[config.mk]
export PLATFORM = ihp-sg13g2
export DESIGN_NAME = mem_arbiter
export DESIGN_NICKNAME = d
export VERILOG_FILES = /design/src/rtl/mem_arb_pkg.sv /design/src/rtl/mem_align_check.sv /design/src/rtl/mem_arbiter.sv
export SDC_FILE = /design/constraint.sdc
export NUM_CORES = 1
export LEC_CHECK = 0
export BUFFER_PORTS_ARGS = -buffer_cell sg13g2_buf_2
export CELL_PAD_IN_SITES_DETAIL_PLACEMENT = 1
export CELL_PAD_IN_SITES_GLOBAL_PLACEMENT = 2
export CORE_AREA = 22 22 164 223
export CTS_CLUSTER_DIAMETER = 50
export DETAILED_ROUTE_END_ITERATION = 6
export DIE_AREA = 0 0 186 245
export GPL_TIMING_DRIVEN = 0
export MAX_ROUTING_LAYER = Metal4
export PLACE_DENSITY = 0.87
export SLEW_MARGIN = 30
export SYNTH_ARGS = -nofsm -noshare
export SYNTH_HDL_FRONTEND = slang
export SYNTH_HIERARCHICAL = 1
export SYNTH_SLANG_ARGS = --single-unit
[constraint.sdc]
create_clock -name clk -period 2.9 [get_ports clk]
set_input_delay 0.29 -clock clk [delete_from_list [all_inputs] [get_ports clk]]
set_output_delay 0.29 -clock clk [all_outputs]
set_load 0.005 [all_outputs]
[src/rtl/mem_arb_pkg.sv]
// Shared types and encodings for the instruction-fetch / data-port RAM arbiter.
package mem_arb_pkg;

  // Arbiter FSM states
  typedef enum logic [1:0] {
    IDLE     = 2'd0,
    BUSY_IF  = 2'd1,
    BUSY_MEM = 2'd2,
    ERR      = 2'd3
  } arb_state_t;

  // Which port owns (or last owned) the RAM
  typedef enum logic {
    GNT_IF  = 1'b0,
    GNT_MEM = 1'b1
  } grant_t;

  // Access size encodings; 2'b11 is treated as a word everywhere
  localparam logic [1:0] SZ_BYTE = 2'b00;
  localparam logic [1:0] SZ_HALF = 2'b01;
  localparam logic [1:0] SZ_WORD = 2'b10;

  // Width of the wait counter, enough for latencies up to 15
  localparam int unsigned CNT_W = 4;

  // Natural alignment rule: bytes anywhere, halves on even, words on multiples of 4
  function automatic logic is_misaligned(input logic [1:0] addr_lo,
                                         input logic [1:0] size);
    logic bad;
    bad = 1'b0;
    case (size)
      SZ_BYTE: bad = 1'b0;
      SZ_HALF: bad = addr_lo[0];
      default: bad = (addr_lo != 2'b00);
    endcase
    return bad;
  endfunction

endpackage

[src/rtl/mem_align_check.sv]
// Combinational alignment checker for the access about to be granted.
module mem_align_check
  import mem_arb_pkg::*;
(
  input  logic [1:0] addr_lo,
  input  logic [1:0] size,
  output logic       misaligned
);

  // Pure decode of the low address bits against the access size
  always_comb begin
    misaligned = is_misaligned(addr_lo, size);
  end

endmodule

[src/rtl/mem_arbiter.sv]
// Round-robin arbiter sharing one fixed-latency RAM between an instruction
// fetch port and a load/store port. Each grant latches the access so the RAM
// sees stable controls while the requester's inputs may wander.
module mem_arbiter
  import mem_arb_pkg::*;
#(
  parameter int unsigned WAIT_CYCLES = 2
) (
  input  logic        clk,
  input  logic        reset,
  // fetch port
  input  logic        if_req,
  input  logic [31:0] if_addr,
  output logic [31:0] if_rdata,
  output logic        if_ready,
  output logic        if_stall,
  // data port
  input  logic        mem_req,
  input  logic        mem_rw,
  input  logic        mem_se,
  input  logic [1:0]  mem_size,
  input  logic [31:0] mem_addr,
  input  logic [31:0] mem_wdata,
  output logic [31:0] mem_rdata,
  output logic        mem_ready,
  output logic        mem_stall,
  output logic        align_err,
  // shared RAM
  output logic        ram_en,
  output logic        ram_rw,
  output logic        ram_se,
  output logic [1:0]  ram_size,
  output logic [31:0] ram_addr,
  output logic [31:0] ram_wdata,
  input  logic [31:0] ram_rdata
);

  // The counter runs WAIT_CYCLES-1 .. 0 across the busy cycles, so the final
  // busy cycle (count 0) is the completion cycle.
  localparam logic [CNT_W-1:0] WAIT_LOAD = CNT_W'(WAIT_CYCLES - 1);

  arb_state_t       state;
  grant_t           last_grant;
  logic [CNT_W-1:0] wait_cnt;

  logic [31:0] lat_addr;
  logic [31:0] lat_wdata;
  logic [1:0]  lat_size;
  logic        lat_rw;
  logic        lat_se;

  logic        grant_vld;
  grant_t      grant_sel;
  logic [31:0] sel_addr;
  logic [1:0]  sel_size;
  logic        misaligned;

  logic busy;
  logic if_done;
  logic mem_done;

  // Pick the next owner while idle; ties go to the port that did not win last
  always_comb begin
    grant_vld = 1'b0;
    grant_sel = GNT_IF;
    if (state == IDLE) begin
      grant_vld = if_req | mem_req;
      if (if_req && mem_req) begin
        grant_sel = (last_grant == GNT_IF) ? GNT_MEM : GNT_IF;
      end else if (mem_req) begin
        grant_sel = GNT_MEM;
      end
    end
    sel_addr = (grant_sel == GNT_MEM) ? mem_addr : if_addr;
    sel_size = (grant_sel == GNT_MEM) ? mem_size : SZ_WORD;
  end

  mem_align_check u_align (
    .addr_lo    (sel_addr[1:0]),
    .size       (sel_size),
    .misaligned (misaligned)
  );

  // Arbiter FSM: grant from IDLE, count down in BUSY, one-cycle ERR response
  always_ff @(posedge clk) begin
    if (reset) begin
      state      <= IDLE;
      wait_cnt   <= '0;
      last_grant <= GNT_IF;
    end else begin
      case (state)
        IDLE: begin
          if (grant_vld) begin
            last_grant <= grant_sel;
            wait_cnt   <= WAIT_LOAD;
            if (misaligned) begin
              state <= ERR;
            end else if (grant_sel == GNT_MEM) begin
              state <= BUSY_MEM;
            end else begin
              state <= BUSY_IF;
            end
          end
        end
        BUSY_IF, BUSY_MEM: begin
          if (wait_cnt == '0) begin
            state <= IDLE;
          end else begin
            wait_cnt <= wait_cnt - 1'b1;
          end
        end
        ERR: begin
          state    <= IDLE;
          wait_cnt <= '0;
        end
        default: begin
          state    <= IDLE;
          wait_cnt <= '0;
        end
      endcase
    end
  end

  // Capture the winning access; the RAM is driven only from these copies
  always_ff @(posedge clk) begin
    if (grant_vld) begin
      lat_addr  <= sel_addr;
      lat_size  <= sel_size;
      lat_rw    <= (grant_sel == GNT_MEM) ? mem_rw    : 1'b0;
      lat_se    <= (grant_sel == GNT_MEM) ? mem_se    : 1'b0;
      lat_wdata <= (grant_sel == GNT_MEM) ? mem_wdata : 32'h0;
    end
  end

  // Port and RAM outputs decoded from the registered state
  always_comb begin
    busy     = (state == BUSY_IF) || (state == BUSY_MEM);
    if_done  = (state == BUSY_IF)  && (wait_cnt == '0);
    mem_done = (state == BUSY_MEM) && (wait_cnt == '0);

    if_ready  = if_done  || ((state == ERR) && (last_grant == GNT_IF));
    mem_ready = mem_done || ((state == ERR) && (last_grant == GNT_MEM));
    align_err = (state == ERR);

    // Error responses return zero data; only a real completion passes RAM data
    if_rdata  = if_done  ? ram_rdata : 32'h0;
    mem_rdata = mem_done ? ram_rdata : 32'h0;

    if_stall  = if_req  & ~if_ready;
    mem_stall = mem_req & ~mem_ready;

    ram_en    = busy;
    ram_addr  = busy ? lat_addr  : 32'h0;
    ram_wdata = busy ? lat_wdata : 32'h0;
    ram_size  = busy ? lat_size  : 2'b00;
    ram_rw    = busy ? lat_rw    : 1'b0;
    ram_se    = busy ? lat_se    : 1'b0;
  end

endmodule

# Word level (Yosys, flattened, before mapping)
# Index checks and enable logic that the tools add are counted.
classes:
  add_sub_neg: 1
  n_eq_ne: 7
  mux: 23
  n_bitwise: 6
  n_reduce_logical: 16
ops:
  columns: ["operator", "n"]
  rows:
  - ["$mux W32", 5]
  - ["$mux W2", 6]
  - ["$pmux W4 S3", 1]
  - ["$mux W4", 2]
  - ["$mux W1", 7]
  - ["$ne A2 B2 Y1 const B", 3]
  - ["$pmux W2 S3", 1]
  - ["$reduce_and A2 Y1", 3]
  - ["$logic_and A1 B1 Y1", 5]
  - ["$eq A2 B1 Y1 const B", 2]
  - ["$eq A2 B2 Y1 const B", 2]
  - ["$logic_not A2 Y1", 2]
  - ["$logic_not A4 Y1", 1]
  - ["$sub A4 B1 Y4 const B", 1]
  - ["$logic_or A1 B1 Y1", 3]
  - ["$not A1 Y1", 3]
  - ["$and A1 B1 Y1", 2]
  - ["$pmux W1 S2", 1]
  - ["$reduce_bool A2 Y1", 1]
  - ["$reduce_or A2 Y1", 1]
  - ["$or A1 B1 Y1", 1]
word_totals:
  register_bits: 75
  input_bits: 136
  elab_cells: 61

# Longest topological paths before layout
logic_depth:
  word_depth: 9
  ltp_mapped: 11
  depth_no_buf: 9

# Hierarchy
# The synthesis kept the hierarchy.
modules_own_cells:
  columns: ["module", "n_inst", "cells_each", "area_per_inst_um2", "seq_area_each_um2"]
  rows:
  - ["mem_arbiter", 1, 535, 7658.5, 3674.2]
  - ["mem_align_check", 1, 3, 29.0, 0.0]

# Least setup slack after synthesis
# OpenSTA, ideal clock, no wires.
synth_timing:
  kind: "in2reg"
  startpoint: "input port mem_req"
  endpoint: "register state[1]"
  setup_time_ps: 123
  arrival_time_ps: 1069
  t_required_ps: 2777
  path_slack_ps: 1708
  path_stages: 10
  path_cell_list: "buf_2 -> nand3_1 -> buf_4 -> buf_8 -> mux2_1 -> nor2_1 -> nor2_1 -> a21oi_1 -> o21ai_1 -> nor2b_1"
synth_between:
  elab_chain_cells: 9
synth_rtl:
  columns: ["element", "line", "source"]
  rows:
  - ["start: declaration", "mem_arbiter.sv:18", "input logic mem_req,"]
  - ["$mux W1 / $logic_and A1 B1 Y1 (equally long branches)", "mem_arbiter.sv:70, mem_arbiter.sv:68", null]
  - ["$mux W1 (*)", "mem_arbiter.sv:68", "if (if_req && mem_req) begin"]
  - ["$mux W1 (*)", "mem_arbiter.sv:66", "if (state == IDLE) begin"]
  - ["$mux W32 (*)", "mem_arbiter.sv:74", "sel_addr = (grant_sel == GNT_MEM) ? mem_addr : if_addr;"]
  - ["named net sel_addr[1]", "mem_arbiter.sv:54", "logic [31:0] sel_addr;"]
  - ["$reduce_bool A2 Y1 (*)", "mem_arb_pkg.sv:34", "default: bad = (addr_lo != 2'b00);"]
  - ["$pmux W1 S2 (*)", "mem_arb_pkg.sv:31", "case (size)"]
  - ["named net misaligned", "mem_arbiter.sv:56", "logic misaligned;"]
  - ["$mux W2 (*)", "mem_arbiter.sv:96", "if (misaligned) begin"]
  - ["$mux W2 (*)", "mem_arbiter.sv:93", "if (grant_vld) begin"]
  - ["$pmux W2 S3 (*)", "mem_arbiter.sv:91", "case (state)"]
  - ["end signal: assignment", "mem_arbiter.sv:97", "state <= ERR;"]
  - ["end signal: assignment", "mem_arbiter.sv:99", "state <= BUSY_MEM;"]
  - ["end signal: assignment", "mem_arbiter.sv:101", "state <= BUSY_IF;"]
  - ["end: declaration", "mem_arbiter.sv:42", "arb_state_t state;"]
# The timed path passes the listed nets; every way through them passes the cells marked *. The select of a mux whose other input is x is not followed.
# A chain may end at the register's enable or synchronous reset.

# Worst setup path in the final report
layout_timing:
  startpoint: "register state[1]"
  endpoint: "output port ram_wdata[4]"
layout_between:
  elab_chain_cells: 3
layout_rtl:
  columns: ["element", "line", "source"]
  rows:
  - ["start signal: assignment", "mem_arbiter.sv:87", "state <= IDLE;"]
  - ["start signal: assignment", "mem_arbiter.sv:97", null]
  - ["start signal: assignment", "mem_arbiter.sv:99", null]
  - ["$eq A2 B1 Y1 / $eq A2 B2 Y1 (equally long branches)", "mem_arbiter.sv:137", "busy = (state == BUSY_IF) || (state == BUSY_MEM);"]
  - ["$logic_or A1 B1 Y1 (*)", "mem_arbiter.sv:137", null]
  - ["$mux W32 (*)", "mem_arbiter.sv:154", "ram_wdata = busy ? lat_wdata : 32'h0;"]
  - ["end: declaration", "mem_arbiter.sv:34", "output logic [31:0] ram_wdata,"]
# Every way passes the cells marked *; elsewhere a longest branch is shown, timed or not.

==> flow_summary_export.csv <==
group,metric,value,unit
setup_path,end_kind,"output pin",
floorplanning,io_pins,274,
global_route,grt_overflow,0,
pwr,p_switching,947,µW
route,dr.pass1.iters,4,
cts,cts_setup_buffers,0,
finish,final_common_cell,"buf_2",
sta,final_max_slew_viol_count,0,
route,ant_nets,0,
cts,cts_tree,"built",
sta,clock_skew,0.00634,ns
floorplanning,die_area,45600,µm²
floorplanning,nWellTaps,0,
sta,final-setup-viol-count,0,
sta,drv_fanout,1,
cts,cts_inserted_buffers,17,
placement,gp_congestion,0.773,
finish,antenna_cells,0,
cts,clkSinkCount,75,
route,wl_per_cell,29.2,µm
global_route,grt_usage,0.109,
finish,fill_cells,2148,
cts,h-tree-depth,4,
setup_path,critPathRequiredTime,2.61,ns
route,drt_iter0_markers,201,
setup_path,arrival,1.61,ns
setup_path,cp-start-kind,"register",
sta,fmaxAchievable,525,MHz
worst_hold_path,worstHoldStart,"mem_wdata[21]",
flow_run,max_cap_viol_count,0,
synthesis,synth_cells,538,
cts,cts-resized-gates,0,
placement,port_buffers,271,
sta,timing.final.crit_share,0.656,
synthesis,yosys_warnings,4,
global_route,first_global_vias,4872,
global_route,grt_max_degree,17,
worst_hold_path,hold_class,"in2reg",
setup_path,r2r-end,"state[1]",
pwr,pwr-share-clk,0.299,
floorplanning,core_area,27800,µm²
floorplanning,initial_utilization,0.276,
route,via_per_inst,4.77,
placement,hpwl,23600,µm
pwr,netSwitchingFraction,0.237,
outcome,status,"complete, but fails checks",
cts,clkTransAtPathRegs,0.03,ns
pwr,internal-power,3050,µW
pwr,pwr-share-comb,0.242,
synthesis,synth.distinct_cells,27,
sta,min_period,1.90,ns
sta,relSlewSlack,0.895,
finish,layout-drive-gt1-share,0.342,
worst_hold_path,hold_depth,3,
sta,rsz0062_at_grt,"false",
synthesis,syn_area,7690,µm²
setup_path,crit_type,"reg2out",
sta,worst_slew_pin_slew,0.263,ns
pwr,ir_drop,0.00419,V
route,vias,4477,
floorplanning,rows,52,
finish,area_growth,52.3,%
finish,final_nets,1072,
floorplanning,dieHeight,245,µm
floorplanning,die_w,186,µm
global_route,antenna_found_initial,0,
pwr,power_frac_seq,0.460,
cts,root_buffer,"buf_8",
pwr,powerDensity,342,nW/µm²
sta,hold_viol,0,
setup_path,crit_fanout,8,
synthesis,ys_seq_area_frac,0.478,
cts,clk_latency,0.29,ns
placement,pre_cts_ws,1.20,ns
route,drc_errors,0,
worst_hold_path,min_to,"lat_wdata[21]",
cts,cts_buffer_depth,2,
route,totalWireLength,27400,µm
setup_path,crit_start,"state[1]",
synthesis,synth-seq-cells,75,
sta,setup_ws,0.997,ns
cts,postCtsHoldBufs,0,
finish,final_cell_mix,"buf_2, and2_1, o21ai_1",
sta,fin_tns_setup,0,ns
setup_path,reg2reg_from,"state[1]",
setup_path,reg2regPathDepth,12,
global_route,grt_pass1_wl,38600,µm
outcome,violations,"fanout limit",
synthesis,synth_area_per_cell,14.3,µm²
pwr,p_leak,0.986,µW
setup_path,r2r_slack,1.34,ns
-- worst max-delay path, stage by stage (launching register included) --
cell      delay, ns
dfrbpq_1       0.17
buf_4          0.10
xor2_1         0.13
buf_2          0.11
buf_1          0.20
buf_2          0.17
buf_1          0.20
and2_1         0.14
buf_2          0.09
-- cell usage after synthesis (all sizes together) --
master    n  area, µm²
or4       1       14.5
dfrbpq   75       3670
nor2     11       90.7
nor2b    36        327
nand4     1       10.9
a22oi     1       10.8
nor4      1       10.9
nand2b    5       45.4
nand2    70        508
or2       2       18.1
mux2      4       72.6
buf      42        410
a21o      2       25.4
o21ai    98        889
a221oi    1       14.5
xor2      1       14.5
inv      41        223
nor3      2       18.1
a21oi     9       87.1
nand3     1       9.07
and2    133       1210
tiehi     1       7.26
-- sequential cells by signal (all words and copies together) (netlist names) --
| signal | count |
|---|---|
| lat_addr | 32 |
| lat_wdata | 32 |
| wait_cnt | 4 |
| lat_size | 2 |
| state | 2 |
| last_grant | 1 |
| lat_rw | 1 |
| lat_se | 1 |
-- routing by layer --
| layer | track usage | routed length, µm | vias up | share of wire |
|---|---|---|---|---|
| Metal1 | - | - | 2462 | - |
| Metal2 | 0.210 | 15600 | 1983 | 0.57 |
| Metal3 | 0.115 | 11500 | 32 | 0.42 |
| Metal4 | 0 | 287 | 0 | 0.010 |
| Metal5 | - | 0 | - | 0 |
-- power by group through the flow --
stage | logic (µW) | clock network, µW | registers (µW)
3_3_place_gp | 926 | 0 | 1850
5_1_grt | 1090 | 1260 | 1860
4_1_cts | 994 | 1220 | 1840
6_report | 966 | 1200 | 1840
2_1_floorplan | 504 | 0 | 1830
3_5_place_dp | 988 | 0 | 1850
-- per-stage QoR --
step / instance area (µm²) / hold slack, ns / std cells / total power (µW) / util
after floorplan: 8220 / 0.261 / 612 / 2330 / -
after global placement: 10700 / 0.271 / 883 / 2770 / 0.384
final: 11700 / 0.168 / 939 / 4000 / 0.421
after detailed placement: 10900 / 0.276 / 917 / 2840 / 0.393
after CTS: 11700 / 0.147 / 939 / 4060 / 0.421
after global routing: 11700 / 0.147 / 939 / 4210 / 0.421
-- how the worst max path moves through the flow --
stage                          endpoint  slack, ns  cells past startpoint
after floorplan                state[1]       1.71                     10
after global placement         state[1]       1.42                     11
after detailed placement       state[1]       1.20                     12
after CTS                  ram_wdata[9]       0.90                      8
after global routing      ram_wdata[10]       0.82                      8
final                      ram_wdata[4]        1.0                      8
-- final cells by class --
cell class                      count  area (µm²)  area share
Tie cell                           75         544      0.0465
Clock inverter                      5        27.2     0.00232
Multi-Input combinational cell    379        3370       0.288
Clock buffer                       17         749      0.0640
Inverter                           41         223      0.0191
Timing Repair Buffer              305        2710       0.231
Buffer                             42         410      0.0350
Sequential cell                    75        3670       0.314
-- cells by family after synthesis --
logic type      Yosys count  synth area share
compound gates          111             0.134
simple gates            263             0.294
flops                    75             0.478
xor+xnor                  1           0.00189
mux                       4           0.00944
buf+inv                  83            0.0824
other cells               1          0.000944
No activity file was read; power rests on OpenSTA's default activity.
